==> src/rtl/instr_group_queue_if.sv <==
// instr_group_queue_if
//   Bundles the enqueue (decode side), dequeue (rename side), flush and
//   occupancy signals of the uop group queue.
//   master : the environment driving the queue (decode + backend)
//   slave  : the queue itself
// Signals
//   flush_in            discard all stored groups
//   enq_valid_in        decode presents a group
//   enq_ready_out       queue can accept a group this cycle
//   enq_uops_in         lane i at [i*UOP_BITS +: UOP_BITS]
//   enq_lane_valid_in   per-lane valid mask
//   deq_valid_out       head group available
//   deq_ready_in        backend accepts the head group
//   deq_uops_out        head group payload
//   deq_lane_valid_out  head lane mask, all zero when empty
//   count_out           number of stored groups
//   full_out/empty_out  occupancy flags
interface instr_group_queue_if #(
  parameter int W        = 4,
  parameter int DEPTH    = 8,
  parameter int UOP_BITS = 128
);
  localparam int CNT_W = $clog2(DEPTH + 1);

  logic                  flush_in;
  logic                  enq_valid_in;
  logic                  enq_ready_out;
  logic [W*UOP_BITS-1:0] enq_uops_in;
  logic [W-1:0]          enq_lane_valid_in;
  logic                  deq_valid_out;
  logic                  deq_ready_in;
  logic [W*UOP_BITS-1:0] deq_uops_out;
  logic [W-1:0]          deq_lane_valid_out;
  logic [CNT_W-1:0]      count_out;
  logic                  full_out;
  logic                  empty_out;

  modport master (
    output flush_in, enq_valid_in, enq_uops_in, enq_lane_valid_in, deq_ready_in,
    input  enq_ready_out, deq_valid_out, deq_uops_out, deq_lane_valid_out,
           count_out, full_out, empty_out
  );

  modport slave (
    input  flush_in, enq_valid_in, enq_uops_in, enq_lane_valid_in, deq_ready_in,
    output enq_ready_out, deq_valid_out, deq_uops_out, deq_lane_valid_out,
           count_out, full_out, empty_out
  );
endinterface

==> src/rtl/instr_group_queue.sv <==
// instr_group_queue
//   Circular FIFO of decoded uop groups (W lanes each) sitting between decode
//   and the rename stage. A flush from the backend discards every stored
//   group. Groups become visible at the dequeue port the cycle after they are
//   enqueued; there is no bypass path.
// Ports
//   clk_in   clock, all state updates on the rising edge
//   rst_in   synchronous active-high reset
//   q_if     instr_group_queue_if slave modport (enq/deq/flush/occupancy)
module instr_group_queue #(
  parameter int W        = 4,
  parameter int DEPTH    = 8,
  parameter int UOP_BITS = 128
) (
  input  logic                 clk_in,
  input  logic                 rst_in,
  instr_group_queue_if.slave   q_if
);
  localparam int PTR_W = $clog2(DEPTH);
  localparam int CNT_W = $clog2(DEPTH + 1);
  localparam int UW    = W * UOP_BITS;

  logic [PTR_W-1:0] r_head;
  logic [PTR_W-1:0] r_tail;
  logic [CNT_W-1:0] r_count;
  logic [UW-1:0]    r_uops [DEPTH];
  logic [W-1:0]     r_mask [DEPTH];

  logic w_full;
  logic w_empty;
  logic w_enqFire;
  logic w_deqFire;

  // Occupancy comes only from the count register, so full and empty stay
  // distinguishable when head and tail coincide. Ready depends on registered
  // state only, which is why a dequeue from a full queue opens a slot one
  // cycle later rather than in the same cycle.
  assign w_full  = (r_count == CNT_W'(DEPTH));
  assign w_empty = (r_count == '0);

  // An all-zero lane mask still completes the handshake but stores nothing.
  assign w_enqFire = q_if.enq_valid_in & ~w_full & (|q_if.enq_lane_valid_in);
  assign w_deqFire = ~w_empty & q_if.deq_ready_in;

  assign q_if.enq_ready_out      = ~w_full;
  assign q_if.deq_valid_out      = ~w_empty;
  assign q_if.deq_uops_out       = r_uops[r_head];
  assign q_if.deq_lane_valid_out = w_empty ? '0 : r_mask[r_head];
  assign q_if.count_out          = r_count;
  assign q_if.full_out           = w_full;
  assign q_if.empty_out          = w_empty;

  // Pointer and count update. Reset beats flush, flush beats any handshake
  // in the same cycle. Pointers wrap naturally because DEPTH is a power of two.
  always_ff @(posedge clk_in) begin
    if (rst_in) begin
      r_head  <= '0;
      r_tail  <= '0;
      r_count <= '0;
    end else if (q_if.flush_in) begin
      r_head  <= '0;
      r_tail  <= '0;
      r_count <= '0;
    end else begin
      if (w_enqFire) begin
        r_tail <= r_tail + PTR_W'(1);
      end
      if (w_deqFire) begin
        r_head <= r_head + PTR_W'(1);
      end
      if (w_enqFire && !w_deqFire) begin
        r_count <= r_count + CNT_W'(1);
      end else if (!w_enqFire && w_deqFire) begin
        r_count <= r_count - CNT_W'(1);
      end
    end
  end

  // Entry storage needs no reset: an entry is only observed after it has
  // been written, and the lane mask output is forced to zero when empty.
  always_ff @(posedge clk_in) begin
    if (!rst_in && !q_if.flush_in && w_enqFire) begin
      r_uops[r_tail] <= q_if.enq_uops_in;
      r_mask[r_tail] <= q_if.enq_lane_valid_in;
    end
  end
endmodule

==> src/flat_wrapper.sv <==
// flat-port wrapper written by rule: the top's interface ports become plain ports
module instr_group_queue_flat 
#(
  parameter int W        = 4,
  parameter int DEPTH    = 8,
  parameter int UOP_BITS = 128
)
  (clk_in, rst_in, q_if_flush_in, q_if_enq_valid_in, q_if_enq_uops_in, q_if_enq_lane_valid_in, q_if_deq_ready_in, q_if_enq_ready_out, q_if_deq_valid_out, q_if_deq_uops_out, q_if_deq_lane_valid_out, q_if_count_out, q_if_full_out, q_if_empty_out);
  instr_group_queue_if #(.W(W), .DEPTH(DEPTH), .UOP_BITS(UOP_BITS)) q_if_i ();
  input  logic clk_in;
  input  logic rst_in;
  input wire logic [$bits(q_if_i.flush_in)-1:0] q_if_flush_in;
  input wire logic [$bits(q_if_i.enq_valid_in)-1:0] q_if_enq_valid_in;
  input wire logic [$bits(q_if_i.enq_uops_in)-1:0] q_if_enq_uops_in;
  input wire logic [$bits(q_if_i.enq_lane_valid_in)-1:0] q_if_enq_lane_valid_in;
  input wire logic [$bits(q_if_i.deq_ready_in)-1:0] q_if_deq_ready_in;
  output wire logic [$bits(q_if_i.enq_ready_out)-1:0] q_if_enq_ready_out;
  output wire logic [$bits(q_if_i.deq_valid_out)-1:0] q_if_deq_valid_out;
  output wire logic [$bits(q_if_i.deq_uops_out)-1:0] q_if_deq_uops_out;
  output wire logic [$bits(q_if_i.deq_lane_valid_out)-1:0] q_if_deq_lane_valid_out;
  output wire logic [$bits(q_if_i.count_out)-1:0] q_if_count_out;
  output wire logic [$bits(q_if_i.full_out)-1:0] q_if_full_out;
  output wire logic [$bits(q_if_i.empty_out)-1:0] q_if_empty_out;
  assign q_if_i.flush_in = q_if_flush_in;
  assign q_if_i.enq_valid_in = q_if_enq_valid_in;
  assign q_if_i.enq_uops_in = q_if_enq_uops_in;
  assign q_if_i.enq_lane_valid_in = q_if_enq_lane_valid_in;
  assign q_if_i.deq_ready_in = q_if_deq_ready_in;
  assign q_if_enq_ready_out = q_if_i.enq_ready_out;
  assign q_if_deq_valid_out = q_if_i.deq_valid_out;
  assign q_if_deq_uops_out = q_if_i.deq_uops_out;
  assign q_if_deq_lane_valid_out = q_if_i.deq_lane_valid_out;
  assign q_if_count_out = q_if_i.count_out;
  assign q_if_full_out = q_if_i.full_out;
  assign q_if_empty_out = q_if_i.empty_out;
  instr_group_queue #(.W(W), .DEPTH(DEPTH), .UOP_BITS(UOP_BITS)) u_core (.clk_in(clk_in), .rst_in(rst_in), .q_if(q_if_i));
endmodule
==> config.mk <==
export PLATFORM = ihp-sg13g2
export DESIGN_NAME = instr_group_queue_flat
export DESIGN_NICKNAME = d
export VERILOG_FILES = /design/src/rtl/instr_group_queue_if.sv /design/src/rtl/instr_group_queue.sv /design/src/flat_wrapper.sv
export SDC_FILE = /design/constraint.sdc
export NUM_CORES = 2
export LEC_CHECK = 0
export BUFFER_PORTS_ARGS = -buffer_cell sg13g2_buf_2
export CORE_AREA = 20 20 829 832
export CTS_BUF_LIST = sg13g2_buf_4
export CTS_CLUSTER_SIZE = 5
export DETAILED_ROUTE_END_ITERATION = 6
export DIE_AREA = 0 0 849 852
export PLACE_DENSITY = 0.73
export SETUP_SLACK_MARGIN = 0.4
export SLEW_MARGIN = 5
export SYNTH_ARGS = -nofsm -noshare
export SYNTH_HDL_FRONTEND = slang
export SYNTH_MEMORY_MAX_BITS = 65536
export SYNTH_SLANG_ARGS = --single-unit
export TNS_END_PERCENT = 100
==> constraint.sdc <==
create_clock -name clk_in -period 1.8 [get_ports clk_in]
set_clock_uncertainty 0.05 [all_clocks]
set_input_delay 0.18 -clock clk_in [delete_from_list [all_inputs] [get_ports clk_in]]
set_output_delay 0.18 -clock clk_in [all_outputs]
set_load 0.01 [all_outputs]
==> flow_metrics.env <==
export IMPL_status="complete, but fails checks"
export IMPL_failed_checks="fanout limit, setup timing"
export IMPL_core_um2=654000
export IMPL_firstDrtPassIters=5
export IMPL_grt_max_degree=17
export IMPL_grt_pass1_vias=121000
export IMPL_fin_cells=18900
export IMPL_synth_top_cell_area_share_pct=58.7
export IMPL_die_w_um=849
export IMPL_fin_ws_ns=-0.727
export IMPL_synthTopCellsByCount="mux2_1, dfrbpq_1, mux4_1"
export IMPL_crit_slowest_cell="dfrbpq_2"
export IMPL_synth_most_common_cell="mux2_1"
export IMPL_clock_fmax_mhz=396
export IMPL_wl_mm=676
export IMPL_leakagePower_nw=17400
export IMPL_avgViaCountPerCell=5.72
export IMPL_start_util_pct=52.8
export IMPL_routabilityCongestion=0.529
export IMPL_cts_tree="built"
export IMPL_synth_avg_cell_area_um2=30.8
export IMPL_ios=1045
export IMPL_max_cap_viol_count=0
export IMPL_start_kind="flop"
export IMPL_synth_distinct_cells=31
export IMPL_wl_metal2_mm=363
export IMPL_clk_pin_slew_worst_paths_ns=0.04
export IMPL_synth_cells=11200
export IMPL_timing_max_transition_violations_final=0
export IMPL_syn_area_um2=346000
export IMPL_postLayoutCoreUtil_pct=66.4
export IMPL_grt_usage_pct=11.7
export IMPL_crit_path_max_incr_delay_ns=0.25
export IMPL_grt_pass1_wl_mm=983
export IMPL_cp_end_kind="primary output"
export IMPL_fin_crit_sh_pct=140
export IMPL_fp_row_count=214
export IMPL_numClockSinks=4141
export IMPL_root_buffer="buf_4"
export IMPL_wl_metal3_mm=306
export IMPL_irDropWorstVdd_uv=14000
export IMPL_vias=108000
export IMPL_tap_cell_count=0
export IMPL_drt_iter0_markers=4468
export IMPL_crit_type="flop to primary output"
export IMPL_crit_top_cell="buf_16"
export IMPL_yosys_area_top_type="dfrbpq_1"
export IMPL_critPathArrivalTime_ns=2.30
export IMPL_portBuffers=1044
export IMPL_min_period_ns=2.53
export IMPL_ys_seq_elements=4141
export IMPL_power_density_nw_per_um2=457
export IMPL_die_area_um2=723000
export IMPL_report_final_setup_viol=1914
export IMPL_metal4_length_mm=7.04
export IMPL_drive_above_1_share_pct=19.1
export IMPL_min_from="u_core.r_uops[0][154]"
export IMPL_worstRegToRegCells=10
export IMPL_path_max_fanout=6
export IMPL_slew_headroom_pct=85.9
export IMPL_fill_cells=27200
export IMPL_hold_depth=1
export IMPL_die_h_um=852
export IMPL_post_drt_wl_per_cell_um=35.7
export IMPL_synth_area_leaders="dfrbpq_1, mux2_1, mux4_1, buf_8, buf_1"
export IMPL_hpwl_mm=501
export IMPL_path_cells="buf_16 -> buf_8 -> buf_8 -> buf_8 -> buf_16 -> buf_16 -> buf_16 -> mux4_1 -> nand2b_1 -> a21oi_2 -> buf_2"
export IMPL_min_to="u_core.r_uops[0][154]"
export IMPL_insertion_delay_ns=0.91
export IMPL_rsz0062_at_grt="true"
export IMPL_cts_buffers=1030
export IMPL_seq_area_frac_synth_pct=58.7
export IMPL_htree_levels=7
export IMPL_hold_viol_final=0
export IMPL_antenna_found_initial=51
export IMPL_synthFlopType="dfrbpq_1"
export IMPL_min_path_type="flop to flop"
export IMPL_clk_path_buf_depth=5
export IMPL_reg2reg_to="u_core.r_uops[7][64]"
export IMPL_drcViolationCount=0
export IMPL_reg2reg_from="u_core.r_tail[2]"
export IMPL_required_ns=1.57
export IMPL_detail_route_antenna_nets=0
export IMPL_drv_fanout=5
export IMPL_grt_ovfl_total=0
export IMPL_syn_to_final_growth_pct=25.7
export IMPL_tightestPinTransition_ns=0.354
export IMPL_dp_cells=16600
export IMPL_yosys_warnings=1
export IMPL_nets=19400
export IMPL_reg2reg_setup_slack_ns=-0.30
[power breakdown]
part,internal [W],switching (W)
Combinational,0.0112,0.00782
Clock,0.0222,0.0228
Sequential,0.132,0.00217
[kinds of logic after synthesis]
group                  count (synthesis)  share of synthesized area [%]
buffers and inverters               1320                           5.36
multiplexers                        5676                           35.8
XOR/XNOR                               5                         0.0210
other                                  1                        0.00210
flip-flops                          4141                           58.7
AND/OR/NAND/NOR                       49                          0.138
AO/OA/AOI/OAI                         13                         0.0404
[per-stage QoR]
step	area, um^2	total power (W)	setup WS [ns]	hold WS [ns]	setup TNS [ns]
3_3_place_gp	387000	0.152	-0.307	0.258	-377.92
6_report	435000	0.199	-0.727	0.267	-377.79
5_1_grt	435000	0.204	-1.11	0.00192	-901.40
4_1_cts	430000	0.198	-0.960	0.0224	-593.09
2_1_floorplan	376000	0.146	0.405	0.249	0
3_5_place_dp	387000	0.152	-0.435	0.259	-409.47
[worst max path at each step]
stage | slack, ns | end | cells past startpoint | startpoint
2_1_floorplan | 0.40 | u_core.r_uops[1][331] | 11 | u_core.q_if.count_out[1]
3_3_place_gp | -0.31 | u_core.r_uops[1][289] | 9 | q_if_flush_in
3_5_place_dp | -0.44 | u_core.r_uops[7][64] | 11 | q_if_flush_in
4_1_cts | -0.96 | q_if_deq_uops_out[397] | 7 | flop
5_1_grt | -1.11 | q_if_deq_uops_out[349] | 8 | flop
6_report | -0.73 | q_if_deq_lane_valid_out[2] | 11 | flop
[critical path, delay by kind of cell, from the launching register on]
family          cells  cell delay (ns)
compound gates      1             0.13
buf+inv             8             0.73
flops               1             0.25
mux                 1             0.20
simple gates        1             0.08
[sequential cells by signal, summed over array words and instances, names as in the netlist, named ones only]
name                   flops
u_core.q_if.count_out      4
u_core.r_head              3
u_core.r_mask             32
u_core.r_tail              3
u_core.r_uops           4096
[metal layers]
metal   part of all wire (%)  global-route usage, %
Metal5                 0.080                      0
Metal4                   1.0                 0.0874
Metal3                    45                   19.7
Metal2                    54                   27.6
[final cells by class]
| type | count | area (um^2) | area share (%) |
|---|---|---|---|
| Clock inverter | 25 | 147 | 0.0338 |
| Antenna cell | 9 | 49.0 | 0.0113 |
| Clock buffer | 1093 | 15900 | 3.65 |
| Tie cell | 4141 | 30100 | 6.91 |
| Timing Repair Buffer | 3776 | 61000 | 14.0 |
| Sequential cell | 4141 | 203000 | 46.7 |
| Multi-Input combinational cell | 5743 | 125000 | 28.7 |
| Inverter | 7 | 45.4 | 0.0104 |
[layout by cell type, fill, tap and decap left out, types with 5 or more instances in the layout]
| cell | netlist | layout |
|---|---|---|
| buf_1 | 702 | 392 |
| mux4_1 | 1032 | 1032 |
| dfrbpq_1 | 4141 | 4138 |
| buf_8 | 376 | 484 |
| inv_1 | 5 | 26 |
| buf_4 | 56 | 1481 |
| buf_2 | 122 | 1157 |
| nor2_1 | 12 | 12 |
| tiehi | 1 | 4141 |
| buf_16 | 57 | 292 |
| dlygate4sd3_1 | 0 | 1063 |
| antennanp | 0 | 9 |
| mux2_2 | 0 | 176 |
| mux2_1 | 4644 | 4468 |
| a21oi_2 | 1 | 5 |
| nand2b_1 | 5 | 5 |
| nand3_1 | 10 | 10 |
[repair_timing]
item	CTS	global route
resized for setup	1039	282
pin swaps	4	1
hold buffers	1042	21
hold endpoints to repair	4141	72
endpoints found under the setup margin	4640	4646
setup buffers	97	96
No activity file was read; power rests on OpenSTA's default activity.
